[config.mk]
export PLATFORM = ihp-sg13g2
export DESIGN_NAME = pipe_stage_elastic
export DESIGN_NICKNAME = d
export VERILOG_FILES = /design/src/rtl/pipe_pkg.sv /design/src/rtl/pipe_slot.sv /design/src/rtl/pipe_stage_elastic.sv
export SDC_FILE = /design/constraint.sdc
export NUM_CORES = 1
export LEC_CHECK = 0
export BUFFER_PORTS_ARGS = -buffer_cell sg13g2_buf_2
export CORE_MARGIN = 24
export CORE_UTILIZATION = 25
export CTS_BUF_LIST = sg13g2_buf_4 sg13g2_buf_8 sg13g2_buf_16
export DETAILED_ROUTE_END_ITERATION = 8
export PLACE_DENSITY = 0.42
export SYNTH_ARGS = -nofsm -noshare
export SYNTH_HDL_FRONTEND = slang
export SYNTH_SLANG_ARGS = --single-unit
[constraint.sdc]
create_clock -name clk -period 1.26 [get_ports clk]
set_input_delay 0.252 -clock clk [delete_from_list [all_inputs] [get_ports clk]]
set_output_delay 0.252 -clock clk [all_outputs]
set_load 0.02 [all_outputs]
[src/rtl/pipe_pkg.sv]
// Shared types and constants for the elastic pipeline stage.
package pipe_pkg;

  // Occupancy of the stage: nothing held, main slot only, main + skid.
  typedef enum logic [1:0] {
    EMPTY = 2'd0,
    ONE   = 2'd1,
    TWO   = 2'd2
  } pipe_state_t;

  // addi x0,x0,0 -- handy FLUSH_VALUE for instruction-carrying stages.
  localparam logic [31:0] PIPE_NOP_INST = 32'h00000013;

  // Default stall counter width.
  localparam int PIPE_CNT_W_DEF = 16;

endpackage

[src/rtl/pipe_slot.sv]
// One WIDTH-wide payload register: sync reset and clear both load
// FLUSH_VALUE, otherwise loads d when load is high.
module pipe_slot #(
  parameter int              WIDTH       = 32,
  parameter logic [WIDTH-1:0] FLUSH_VALUE = {WIDTH{1'b0}}
) (
  input  logic             clk,
  input  logic             rst,
  input  logic             clr,
  input  logic             load,
  input  logic [WIDTH-1:0] d,
  output logic [WIDTH-1:0] q
);

  logic [WIDTH-1:0] r_q;

  // Reset and clear take priority over a load in the same cycle.
  always_ff @(posedge clk) begin
    if (rst || clr)
      r_q <= FLUSH_VALUE;
    else if (load)
      r_q <= d;
  end

  assign q = r_q;

endmodule

[src/rtl/pipe_stage_elastic.sv]
// Valid/ready elastic pipeline stage with a 2-entry skid so in_ready is a
// pure register output. Optional macro PIPE_STAGE_STALL_CNT_EN adds the
// CNT_W parameter and a saturating stall_cnt output.
module pipe_stage_elastic
  import pipe_pkg::*;
#(
  parameter int               WIDTH       = 32,
  parameter logic [WIDTH-1:0] FLUSH_VALUE = {WIDTH{1'b0}}
`ifdef PIPE_STAGE_STALL_CNT_EN
  ,
  parameter int               CNT_W       = PIPE_CNT_W_DEF
`endif
) (
  input  logic             clk,
  input  logic             rst,
  input  logic             flush,
  input  logic             in_valid,
  output logic             in_ready,
  input  logic [WIDTH-1:0] in_data,
  output logic             out_valid,
  input  logic             out_ready,
  output logic [WIDTH-1:0] out_data
`ifdef PIPE_STAGE_STALL_CNT_EN
  ,
  output logic [CNT_W-1:0] stall_cnt
`endif
);

  pipe_state_t      r_state;
  logic             r_in_ready;
  logic             w_out_valid;
  logic             w_in_fire;
  logic             w_out_fire;
  logic             w_main_ld;
  logic             w_skid_ld;
  logic [WIDTH-1:0] w_main_d;
  logic [WIDTH-1:0] w_main_q;
  logic [WIDTH-1:0] w_skid_q;

  assign w_out_valid = (r_state != EMPTY);
  assign w_in_fire   = in_valid & r_in_ready;
  assign w_out_fire  = w_out_valid & out_ready;

  // Main refills from upstream, or from skid when draining out of TWO.
  assign w_main_ld = ((r_state == EMPTY) & w_in_fire) |
                     ((r_state == ONE) & w_in_fire & w_out_fire) |
                     ((r_state == TWO) & w_out_fire);
  assign w_main_d  = (r_state == TWO) ? w_skid_q : in_data;
  // Skid only catches the beat that arrives while main is stalled.
  assign w_skid_ld = (r_state == ONE) & w_in_fire & ~w_out_fire;

  // Occupancy FSM; in_ready is registered alongside the state.
  always_ff @(posedge clk) begin
    if (rst) begin
      r_state    <= EMPTY;
      r_in_ready <= 1'b0;
    end else if (flush) begin
      r_state    <= EMPTY;
      r_in_ready <= 1'b1;
    end else begin
      case (r_state)
        EMPTY: begin
          if (w_in_fire) r_state <= ONE;
          r_in_ready <= 1'b1;
        end
        ONE: begin
          if (w_in_fire && !w_out_fire) begin
            r_state    <= TWO;
            r_in_ready <= 1'b0;
          end else if (!w_in_fire && w_out_fire) begin
            r_state    <= EMPTY;
            r_in_ready <= 1'b1;
          end else begin
            r_in_ready <= 1'b1;
          end
        end
        TWO: begin
          if (w_out_fire) begin
            r_state    <= ONE;
            r_in_ready <= 1'b1;
          end else begin
            r_in_ready <= 1'b0;
          end
        end
        default: begin
          r_state    <= EMPTY;
          r_in_ready <= 1'b1;
        end
      endcase
    end
  end

  pipe_slot #(.WIDTH(WIDTH), .FLUSH_VALUE(FLUSH_VALUE)) u_main (
    .clk  (clk),
    .rst  (rst),
    .clr  (flush),
    .load (w_main_ld),
    .d    (w_main_d),
    .q    (w_main_q)
  );

  pipe_slot #(.WIDTH(WIDTH), .FLUSH_VALUE(FLUSH_VALUE)) u_skid (
    .clk  (clk),
    .rst  (rst),
    .clr  (flush),
    .load (w_skid_ld),
    .d    (in_data),
    .q    (w_skid_q)
  );

  assign in_ready  = r_in_ready;
  assign out_valid = w_out_valid;
  assign out_data  = w_main_q;

`ifdef PIPE_STAGE_STALL_CNT_EN
  logic [CNT_W-1:0] r_stall_cnt;

  // Saturating count of cycles where output is offered but not taken;
  // flush deliberately leaves it alone.
  always_ff @(posedge clk) begin
    if (rst)
      r_stall_cnt <= '0;
    else if (w_out_valid && !out_ready && (r_stall_cnt != {CNT_W{1'b1}}))
      r_stall_cnt <= r_stall_cnt + CNT_W'(1);
  end

  assign stall_cnt = r_stall_cnt;
`endif

endmodule

After elaboration in Yosys (flattened, before gate mapping):

Index checks and enable logic that the tools add are counted.

* word-level logic and storage cells: 38
* latch bits: 0
* register bits after elaboration: 67
* memory bits (read-only): 0
* memories: 0
* RAM bits: 0

* reduce and logical (&&, ||, !) cells: 9
* muxes and demuxes: 10
* add/subtract/negate cells: 0
* magnitude comparators: 0
* shift operators: 0
* bitwise logic cells: 10
* eq/ne operators: 5
* div/mod/pow operators: 0
* $mul: 0

Operators by type and width (number)
* two-way mux 32 bit: 1
* two-way mux 2 bit: 4
* AND 1 bit: 7
* case mux 2 bit (3 select lines): 1
* != test 2 bit, second input constant: 2
* two-way mux 1 bit: 3
* != test 3 x 1 -> 1 bit, second input constant: 1
* AND reduction 3 bit: 1
* == test 2 x 1 -> 1 bit, second input constant: 1
* == test 2 bit, second input constant: 1
* logical AND 1 bit: 2
* logical NOT 1 bit: 2
* logical NOT 2 bit: 1
* OR 1 bit: 2
* case mux 1 bit (2 select lines): 1
* nonzero test 2 bit: 1
* OR reduction 2 bit: 1
* logical OR 1 bit: 1
* inverter 1 bit: 1

Longest topological paths before layout:

Gate-level depths: netlist of the first run.

* depth after elaboration: 7
* depth in mapped cells: 6

Hierarchy:

From an unflattened synthesis of the first run, not the netlist that was laid out.

* cell total of the unflattened synthesis: 341
* area total of the unflattened synthesis: 6711.5 um2

By module, submodules not included
* pipe_slot: area an instance 2814.1 um2, cells each 141, seq. area each 1567.6 um2, instances 2
* pipe_stage_elastic: area an instance 1083.2 um2, cells each 59, seq. area each 147.0 um2, instances 1

Worst setup path after synthesis of the first run:

No wires, ideal clock.

* path type: reg2reg
* from: reg r_in_ready, in the netlist in_ready
* to: reg u_skid.r_q[10], in the netlist u_skid.q[10]
* cell stages (with the launch flop): 7
* period minus slack after synthesis: 966 ps
* arrival time: 833 ps
* setup time: 132 ps
* required time: 1128 ps
* slack: 294 ps
* cells stage by stage: dfrbpq_1 nand3b_1 or2_2 buf_8 buf_8 nand2_1 a21oi_2

* word-level cells in the longest chain between the ends: 3

Ends and longest elaborated chain
* start: declaration: line pipe_stage_elastic.sv:30 `logic r_in_ready;`
* start signal: assignment: line pipe_stage_elastic.sv:56 `r_in_ready <= 1'b0;`
* start signal: assignment: line pipe_stage_elastic.sv:59 `r_in_ready <= 1'b1;`
* start signal: assignment: line pipe_stage_elastic.sv:64 `r_in_ready <= 1'b1;`
* AND 1 bit: line pipe_stage_elastic.sv:41 `assign w_in_fire = in_valid & r_in_ready;`
* AND 1 bit (2 in a row): line pipe_stage_elastic.sv:50 `assign w_skid_ld = (r_state == ONE) & w_in_fire & ~w_out_fire;`
* end signal: assignment: line pipe_slot.sv:20 `r_q <= FLUSH_VALUE;`
* end signal: assignment: line pipe_slot.sv:22 `r_q <= d;`
* end: declaration: line pipe_slot.sv:15 `logic [WIDTH-1:0] r_q;`

No other way between the ends.
A chain may end at the register's enable or synchronous reset.

Final worst setup path of the first run:

* from: reg r_state[0]
* to: reg u_main.r_q[14], in the netlist u_main.q[14]

* word-level cells in the longest chain between the ends: 5

Ends and longest elaborated chain
* start: declaration: line pipe_stage_elastic.sv:29 `pipe_state_t r_state;`
* start signal: assignment: line pipe_stage_elastic.sv:55 `r_state <= EMPTY;`
* start signal: assignment: line pipe_stage_elastic.sv:58 `r_state <= EMPTY;`
* start signal: assignment: line pipe_stage_elastic.sv:63 `if (w_in_fire) r_state <= ONE;`
* == test 2 x 1 -> 1 bit / nonzero test 2 bit (equally long branches): line pipe_stage_elastic.sv:46, pipe_stage_elastic.sv:40
* AND 1 bit, on equally long branches: line pipe_stage_elastic.sv:46, pipe_stage_elastic.sv:42
* AND 1 bit: line pipe_stage_elastic.sv:46 `((r_state == ONE) & w_in_fire & w_out_fire) |`
* OR 1 bit: line pipe_stage_elastic.sv:45 `assign w_main_ld = ((r_state == EMPTY) & w_in_fire) |`
* OR 1 bit: line pipe_stage_elastic.sv:46
* end signal: assignment: line pipe_slot.sv:20
* end signal: assignment: line pipe_slot.sv:22
* end: declaration: line pipe_slot.sv:15

Several ways; a longest one is shown, not always the timed one.

==> run_results.csv, run 1 <==
group,metric,value,unit
clock_network,cts_setup_buffers,0,
logic_synthesis,synth_top_area_share,0.482,
global_route,grt_overflow,0,
critical_path,cp_max_fo,7,
timing,fin_crit_sh,0.922,
pwr,ir_drop,12.5,mV
critical_path,start_kind,"flop",
timing,whs,0.0734,ns
clock_network,cts_tree,"built",
clock_network,clk_pin_slew,0.03,ns
timing,setup_tns,0,ns
timing,hold_violations,0,
floorplan,start_util,0.255,
route,first_pass_iters,4,
flow_run,drv_cap,0,
layout,areaGrowthSynthToFinish,28.5,%
global_route,metal4_usage,0,
floorplan,num_tap_cells,0,
logic_synthesis,yosys_warnings,1,
floorplan,core_area,0.0268,sq mm
logic_synthesis,syn-cell-area,0.00681,sq mm
global_route,grtUsagemetal2,0.105,
route,vias,2978,
floorplan,die_h,213,um
layout,post-route-util,0.327,
logic_synthesis,netlist_instances,380,
logic_synthesis,ys_top_cells_by_area,"dfrbpq_1 48%, mux2_1 8.8%, a21oi_2 6.4%, buf_8 5.9%, a21oi_1 5.1%",
critical_path,path_class,"flop to flop",
floorplan,die_area,0.0454,sq mm
logic_synthesis,synth_top_area_cell,"dfrbpq_1",
timing,drv_slew,0,
route,antenna_left,0,
route,vias_per_cell,5.21,
layout,final_layout_size_suffix_gt1_frac,0.309,
route,routed_wl,14500,um
global_route,use_metal3,0.0757,
logic_synthesis,syn_area_per_cell,17.9,sq um
critical_path,end_kind,"flop",
placement,place.gp.congestion,0.509,
clock_network,cts_buffers,17,
global_route,antenna_found_initial,0,
hold_path,min_path_type,"input port to flop",
clock_network,h-tree-depth,4,
placement,dp_cells,542,
placement,hpwl,11500,um
critical_path,max_stage_delay,0.24,ns
layout,layout_commonest_cell,"buf_2",
layout,final_cell_mix,"76 x buf_2, 67 x dfrbpq_1, 67 x tiehi",
timing,worst_slack,0.0980,ns
timing,tightest_slew,0.219,ns
status,violations,"fanout limit",
layout,num-fill-cells,1791,
critical_path,crit_start,"r_state[0]$_SDFFE_PP0P_",
timing,drv_fanout,1,
layout,finalNetCount,598,
pwr,finalPower,6.00,mW
timing,rsz0062_at_grt,"no",
floorplan,dieWidth,213,um
placement,place_area,0.00793,sq mm
critical_path,path_cells,"nand2b_1 > buf_1 > buf_4 > mux2_1 > a21oi_1 > nor3_2",
critical_path,r2r-start,"r_state[0]$_SDFFE_PP0P_",
pwr,powerDensity,685,mW/mm^2
route,wire_per_inst,25.4,um
critical_path,crit_required,1.43,ns
route,drc,0,
layout,fin_cells,572,
global_route,grtUsageTotal,0.0445,
global_route,grt_pass1_vias,3291,
global_route,grt_max_degree,17,
route,drtIter0Drc,124,
timing,period_minus_slack,1.16,ns
logic_synthesis,synth_cell_type_count,23,
global_route,busiest_layer,"Metal2",
logic_synthesis,synth-seq-cells,67,
pwr,cellLeakagePower,1170,nW
layout,stdcell_area,0.00876,sq mm
floorplan,ios,71,
status,outcome,"finished with violations",
hold_path,min_from,"rst",
clock_network,cts_root_buf,"buf_8",
placement,io_buffers,70,
timing,setup_viol,0,
clock_network,clock_path_buffers,2,
placement,pre_cts_slack,0.0543,ns
timing,max_freq,0.861,GHz
logic_synthesis,yosysSeqAreaShare,0.482,
clock_network,clock_sinks,67,
timing,relSlewSlack,0.913,
clock_network,clk_latency,0.30,ns
layout,n_antenna_cell,0,
global_route,grt_pass1_wl,22100,um
timing,finalClockSkew,0.00749,ns
critical_path,arrival,1.34,ns
critical_path,slowest_stage,"dfrbpq_1",
floorplan,num_rows,43,
-- state kept, by name, summed over array words and instances (netlist names) --
register	count
in_ready	1
r_state	2
u_skid.q	32
u_main.q	32
-- kinds of logic (layout without fill, tap and decap cells) --
group / count (synthesis) / in the layout / synth area share
flops: 67 / 67 / 0.482
simple gates: 176 / 176 / 0.234
compound gates: 68 / 68 / 0.114
buf+inv: 35 / 161 / 0.0809
mux: 33 / 33 / 0.0879
other cells: 1 / 67 / 0.00106
-- Yosys cell counts --
| cell | number |
|---|---|
| dfrbpq_1 | 67 |
| a21oi_1 | 38 |
| nand2_1 | 35 |
| mux2_1 | 33 |
| nand2b_1 | 33 |
| nor2_1 | 33 |
| nand2_2 | 31 |
| a21oi_2 | 30 |
| nor3_1 | 27 |
| buf_8 | 17 |
| buf_2 | 9 |
| buf_1 | 6 |
| nor3_2 | 6 |
| inv_1 | 2 |
| nand3b_1 | 2 |
| nand4_1 | 2 |
| nor2b_1 | 2 |
| or2_2 | 2 |
| buf_4 | 1 |
| nand2b_2 | 1 |
| nor2_2 | 1 |
| or2_1 | 1 |
| tiehi | 1 |
-- path summary, 6_finish.rpt --
| check | endpoint | slack [ns] | cells after the start |
|---|---|---|---|
| max | u_main.q[14]$_SDFFE_PP0P_ | 0.1 | 6 |
| min | in_ready$_SDFF_PP0_ | 0.07 | 2 |
| max reg2reg | u_main.q[14]$_SDFFE_PP0P_ | 0.1 | 6 |
| min reg2reg | u_skid.q[1]$_SDFFE_PP0P_ | 0.30 | 2 |
-- report_power, final --
part / total (mW) / internal (mW) / switching, mW
combinational: 0.323 / 0.138 / 0.185
sequential: 2.94 / 2.93 / 0.0147
clock: 2.74 / 1.93 / 0.805
-- repair_timing --
action                     4_1_cts  5_1_grt
setup endpoints to repair        0        5
resized for setup                0        1
hold buffers                     0        0
-- worst max-delay path: cells and delay by family (launching register included) --
kind | cells | cell delay [ns]
flops | 1 | 0.24
mux | 1 | 0.17
buf+inv | 2 | 0.36
simple gates | 2 | 0.18
compound gates | 1 | 0.09
-- routing by layer --
metal	wire (um)	part of all wire	vias up
Metal5	0	0	-
Metal4	131	0.0090	0
Metal3	6760	0.46	16
Metal2	7650	0.53	1327
Metal1	-	-	1635
-- final cells by class --
cell class,instances,area [sq um],area share
inverter,2,10.9,0.00124
tie,67,486,0.0555
sequential,67,3280,0.375
timing repair buffer,129,1190,0.135
multi-input combinational,277,2970,0.339
clock buffer,17,749,0.0855
clock inverter,13,70.8,0.00808
No activity file was read; power rests on OpenSTA's default activity.
==> inputs of run 2 (changes only) <==
- clock period: 1.26 -> 1.45 ns (I/O delays scaled with it)
==> run_results.csv, run 2 (synthesized netlist as in run 1, its figures left out) <==
group,metric,value,unit
status,outcome,"finished with violations",
status,violations,"fanout limit",
floorplan,die_h,213,um
layout,stdcell_area,0.00872,sq mm
layout,post-route-util,0.326,
layout,finalNetCount,591,
critical_path,arrival,1.36,ns
route,antenna_left,0,
floorplan,ios,71,
layout,fin_cells,565,
hold_path,min_path_type,"input port to flop",
clock_network,h-tree-depth,4,
clock_network,clk_pin_slew,0.03,ns
global_route,grtUsageTotal,0.0454,
route,wl_metal4,55,um
floorplan,die_area,0.0454,sq mm
clock_network,clock_sinks,67,
floorplan,start_util,0.255,
placement,place.gp.congestion,0.509,
floorplan,dieWidth,213,um
layout,n_antenna_cell,0,
timing,fin_crit_sh,0.829,
floorplan,num_rows,43,
global_route,grt_pass1_wl,22300,um
clock_network,cts_resized,0,
layout,final_cell_mix,"82 x buf_2, 67 x dfrbpq_1, 67 x tiehi",
route,drc,0,
timing,drv_fanout,1,
critical_path,start_kind,"flop",
route,wire_per_inst,26.1,um
global_route,grt_max_degree,17,
timing,rsz0062_at_grt,"no",
route,vias_per_cell,5.16,
clock_network,clock_path_buffers,2,
clock_network,clk_latency,0.31,ns
critical_path,end_kind,"flop",
pwr,ir_drop,7.44,mV
clock_network,cts_root_buf,"buf_8",
placement,dp_cells,535,
timing,setup_viol,0,
layout,areaGrowthSynthToFinish,27.9,%
route,first_pass_iters,4,
layout,final_layout_size_suffix_gt1_frac,0.319,
critical_path,path_class,"flop to flop",
floorplan,core_area,0.0268,sq mm
global_route,grt_overflow,0,
timing,period_minus_slack,1.20,ns
timing,hold_violations,0,
route,dr_wl_metal3,6680,um
flow_run,drv_cap,0,
route,vias,2916,
global_route,antenna_found_initial,0,
timing,drv_slew,0,
timing,relSlewSlack,0.899,
global_route,grt_pass1_vias,3314,
timing,tightest_slew,0.254,ns
route,metal2Wirelength,8010,um
route,drtIter0Drc,115,
timing,setup_tns,0,ns
route,routed_wl,14800,um
clock_network,cts_buffers,17,
pwr,powerDensity,601,mW/mm^2
critical_path,cp_max_fo,7,
timing,max_freq,0.832,GHz
critical_path,crit_required,1.61,ns
clock_network,cts_setup_buffers,0,
placement,hpwl,11700,um
pwr,cellLeakagePower,1170,nW
clock_network,hold_buffers,0,
placement,place_area,0.00790,sq mm
timing,finalClockSkew,0.0305,ns
clock_network,cts_tree,"built",
floorplan,num_tap_cells,0,
placement,io_buffers,70,
layout,layout_commonest_cell,"buf_2",
## run 2: cell count changes in the layout (fill, tap and decap cells not counted), sizes merged
cell	delta
buf	-7
## run 2: report_power, final
part | total (mW) | internal, mW | switching [mW]
clock network | 2.40 | 1.68 | 0.721
registers | 2.56 | 2.54 | 0.0138
logic | 0.281 | 0.120 | 0.161
## run 2: path summary, 6_finish.rpt
path / cells past startpoint / slack (ns) / to / from
hold / removal: 2 / 0.12 / in_ready$_SDFF_PP0_ / rst
hold reg to reg: 2 / 0.30 / u_skid.q[0]$_SDFFE_PP0P_ / u_skid.q[0]$_SDFFE_PP0P_
setup / recovery: 6 / 0.25 / u_main.q[3]$_SDFFE_PP0P_ / r_state[1]$_SDFFE_PP0P_
setup reg to reg: 6 / 0.25 / u_main.q[3]$_SDFFE_PP0P_ / r_state[1]$_SDFFE_PP0P_
## run 2: final cells by class
| type | count | area [sq um] |
|---|---|---|
| clock buffer | 17 | 749 |
| clock inverter | 13 | 70.8 |
| inverter | 2 | 10.9 |
| timing repair buffer | 122 | 1140 |
| tie | 67 | 486 |
| fill | 1800 | 18000 |
| sequential | 67 | 3280 |
| multi-input combinational | 277 | 2970 |
## run 2: routing by layer
| layer | share of wire | track usage |
|---|---|---|
| Metal5 | 0 | 0 |
| Metal4 | 0.0037 | 0 |
| Metal3 | 0.45 | 0.0770 |
| Metal2 | 0.54 | 0.108 |
## run 2: metrics by stage
stage / hold WS, ns / power [mW] / setup slack (ns)
after floorplan: 0.277 / 2.76 / 0.484
after global placement: 0.286 / 2.87 / 0.211
after detailed placement: 0.290 / 2.86 / 0.172
after CTS: 0.0941 / 5.30 / 0.193
after global routing: 0.0556 / 5.44 / 0.165
final: 0.119 / 5.24 / 0.248
## run 2: critical path, stage by stage, from the launching register on
cell,delay (ns)
dfrbpq_1,0.25
nand2b_1,0.21
buf_4,0.15
buf_1,0.14
mux2_1,0.16
a21oi_1,0.04
nor3_1,0.13
==> inputs of run 3 (changes only) <==
- ABC_AREA: default -> 1
- PLACE_DENSITY: 0.42 -> 0.43
- clock period: 1.45 -> 1 ns (I/O delays scaled with it)
==> run_results.csv, run 3 <==
group,metric,value,unit
logic_synthesis,synth-seq-cells,67,
pwr,powerDensity,759,mW/mm^2
logic_synthesis,yosys_warnings,1,
layout,post-route-util,0.370,
layout,final_cell_mix,"124 x nand2_2, 90 x buf_2, 79 x inv_1",
timing,setup_tns,0,ns
route,vias,3167,
floorplan,core_area,0.0274,sq mm
timing,rsz0062_at_grt,"yes",
status,violations,"fanout limit",
clock_network,clk_pin_slew,0.03,ns
hold_path,hold_depth,2,
critical_path,max_stage_delay,0.20,ns
timing,max_freq,1.01,GHz
timing,period_minus_slack,0.990,ns
logic_synthesis,synth_cell_type_count,21,
floorplan,num_rows,43,
critical_path,cp_max_fo,7,
floorplan,dieWidth,217,um
global_route,grt_pass1_vias,3442,
logic_synthesis,yosysSeqAreaShare,0.462,
global_route,antenna_found_initial,0,
flow_run,drv_cap,0,
floorplan,die_h,217,um
logic_synthesis,netlist_instances,503,
placement,place.gp.congestion,0.493,
clock_network,cts_root_buf,"buf_8",
critical_path,r2r_cells,8,
hold_path,holdPathEnd,"r_state[1]$_SDFFE_PP0P_",
logic_synthesis,synth_top_area_share,0.462,
global_route,grt_max_degree,17,
pwr,finalPower,7.70,mW
critical_path,crit_required,1.17,ns
layout,areaGrowthSynthToFinish,42.6,%
timing,fin_crit_sh,0.990,
route,drtIter0Drc,93,
logic_synthesis,syn-cell-area,0.00711,sq mm
logic_synthesis,synth_flop_cell,"dfrbpq_1",
hold_path,min_path_type,"input port to flop",
floorplan,num_tap_cells,0,
clock_network,clk_latency,0.30,ns
placement,io_buffers,70,
route,antenna_left,0,
global_route,grt_pass1_wl,21900,um
logic_synthesis,syn_area_per_cell,14.1,sq um
timing,hold_violations,0,
timing,drv_fanout,1,
global_route,grtUsageTotal,0.0414,
timing,tightest_slew,0.173,ns
floorplan,ios,71,
critical_path,r2r-start,"r_state[1]$_SDFFE_PP0P_",
timing,drv_slew,0,
route,vias_per_cell,4.42,
layout,num-fill-cells,1824,
route,routed_wl,14200,um
timing,relSlewSlack,0.931,
hold_path,min_from,"out_ready",
layout,final_layout_size_suffix_gt1_frac,0.446,
floorplan,start_util,0.260,
placement,hpwl,10900,um
clock_network,cts_tree,"built",
critical_path,arrival,1.16,ns
layout,finalNetCount,743,
pwr,cellLeakagePower,1140,nW
logic_synthesis,yosysMostFrequentCell,"nor2_1",
critical_path,path_cells,"buf_2 > nor3_2 > nand2_2 > buf_8 > buf_8 > nand2_1 > nand2_1 > nor2_1",
critical_path,r2r_end,"u_skid.q[28]$_SDFFE_PP0P_",
critical_path,slowest_stage,"dfrbpq_2",
global_route,grt_overflow,0,
pwr,ir_drop,7.91,mV
clock_network,clock_path_buffers,2,
route,wire_per_inst,19.7,um
critical_path,r2r_slack,0.01,ns
timing,finalClockSkew,0.00313,ns
route,drc,0,
clock_network,cts_buffers,17,
timing,whs,0.0765,ns
layout,n_antenna_cell,0,
clock_network,h-tree-depth,4,
layout,layout_commonest_cell,"nand2_2",
critical_path,start_kind,"flop",
critical_path,end_kind,"flop",
floorplan,die_area,0.0469,sq mm
logic_synthesis,synth_top_area_cell,"dfrbpq_1",
timing,setup_viol,0,
route,first_pass_iters,4,
status,outcome,"finished with violations",
logic_synthesis,ys_top_cells_by_area,"dfrbpq_1 46%, nand2_2 13%, nor2_1 9.7%, nand2_1 8.8%, inv_1 5.1%",
critical_path,path_class,"flop to flop",
clock_network,clock_sinks,67,
logic_synthesis,yosys-top-cells-count,"95 x nor2_1, 86 x nand2_1, 84 x nand2_2",
run 3: what timing repair did:
item                                   CTS  global route
gates resized for setup                  9            85
endpoints found under the hold margin    0             1
setup endpoints to repair               27            48
hold buffers                             0             1
pin swaps                                1            18
setup buffers                            4            10
run 3: final cells by class:
type	count	area [sq um]	share of cell area
Clock inverter	13	70.8	0.00698
Sequential cell	67	3290	0.324
Tie cell	67	486	0.0479
Clock buffer	17	749	0.0739
Inverter	69	396	0.0390
Multi-Input combinational cell	339	3230	0.319
Timing Repair Buffer	145	1920	0.190
run 3: critical path: cells and delay by family, from the launching register on:
| kind | cells | cell delay [ns] |
|---|---|---|
| buffers and inverters | 3 | 0.30 |
| and+or+nand+nor | 5 | 0.36 |
| DFF | 1 | 0.20 |
run 3: kinds of logic (layout without fill, tap and decap cells):
kind of cell,after synthesis,count (layout),synth area share
AO/OA/AOI/OAI,36,36,0.0467
AND/OR/NAND/NOR,303,303,0.377
flip-flops,67,67,0.462
buffers and inverters,96,244,0.113
other,1,67,0.00102
run 3: routing by layer:
| metal | vias up | wire [um] | track usage |
|---|---|---|---|
| Metal1 | 1885 | - | - |
| Metal2 | 1280 | 8110 | 0.102 |
| Metal3 | 2 | 6040 | 0.0676 |
| Metal4 | 0 | 10 | 0 |
| Metal5 | - | 0 | 0 |
run 3: where the power goes:
group | total (mW) | internal [mW] | switching [mW]
logic | 0.542 | 0.260 | 0.282
registers | 3.71 | 3.69 | 0.0147
clock network | 3.45 | 2.43 | 1.02
run 3: worst max-delay path by stage:
| stage | startpoint | end | slack, ns | cells after the start |
|---|---|---|---|---|
| after floorplan | in_ready$_SDFF_PP0_ | u_main.q[0]$_SDFFE_PP0P_ | 0.09 | 7 |
| after global placement | in_valid | u_main.q[21]$_SDFFE_PP0P_ | -0.02 | 9 |
| after detailed placement | in_valid | u_skid.q[20]$_SDFFE_PP0P_ | -0.05 | 9 |
| after CTS | r_state[0]$_SDFFE_PP0P_ | out_valid | -0.002 | 4 |
| after global routing | r_state[1]$_SDFFE_PP0P_ | u_skid.q[31]$_SDFFE_PP0P_ | -0.06 | 8 |
| final | r_state[1]$_SDFFE_PP0P_ | u_skid.q[28]$_SDFFE_PP0P_ | 0.01 | 8 |
run 3: stage by stage:
step	worst slack [ns]	cells	area, sq um
2_1_floorplan	0.0944	569	7590
3_3_place_gp	-0.0200	672	8660
3_5_place_dp	-0.0528	672	8660
4_1_cts	-0.00211	706	9570
5_1_grt	-0.0612	717	10100
6_report	0.00953	717	10100
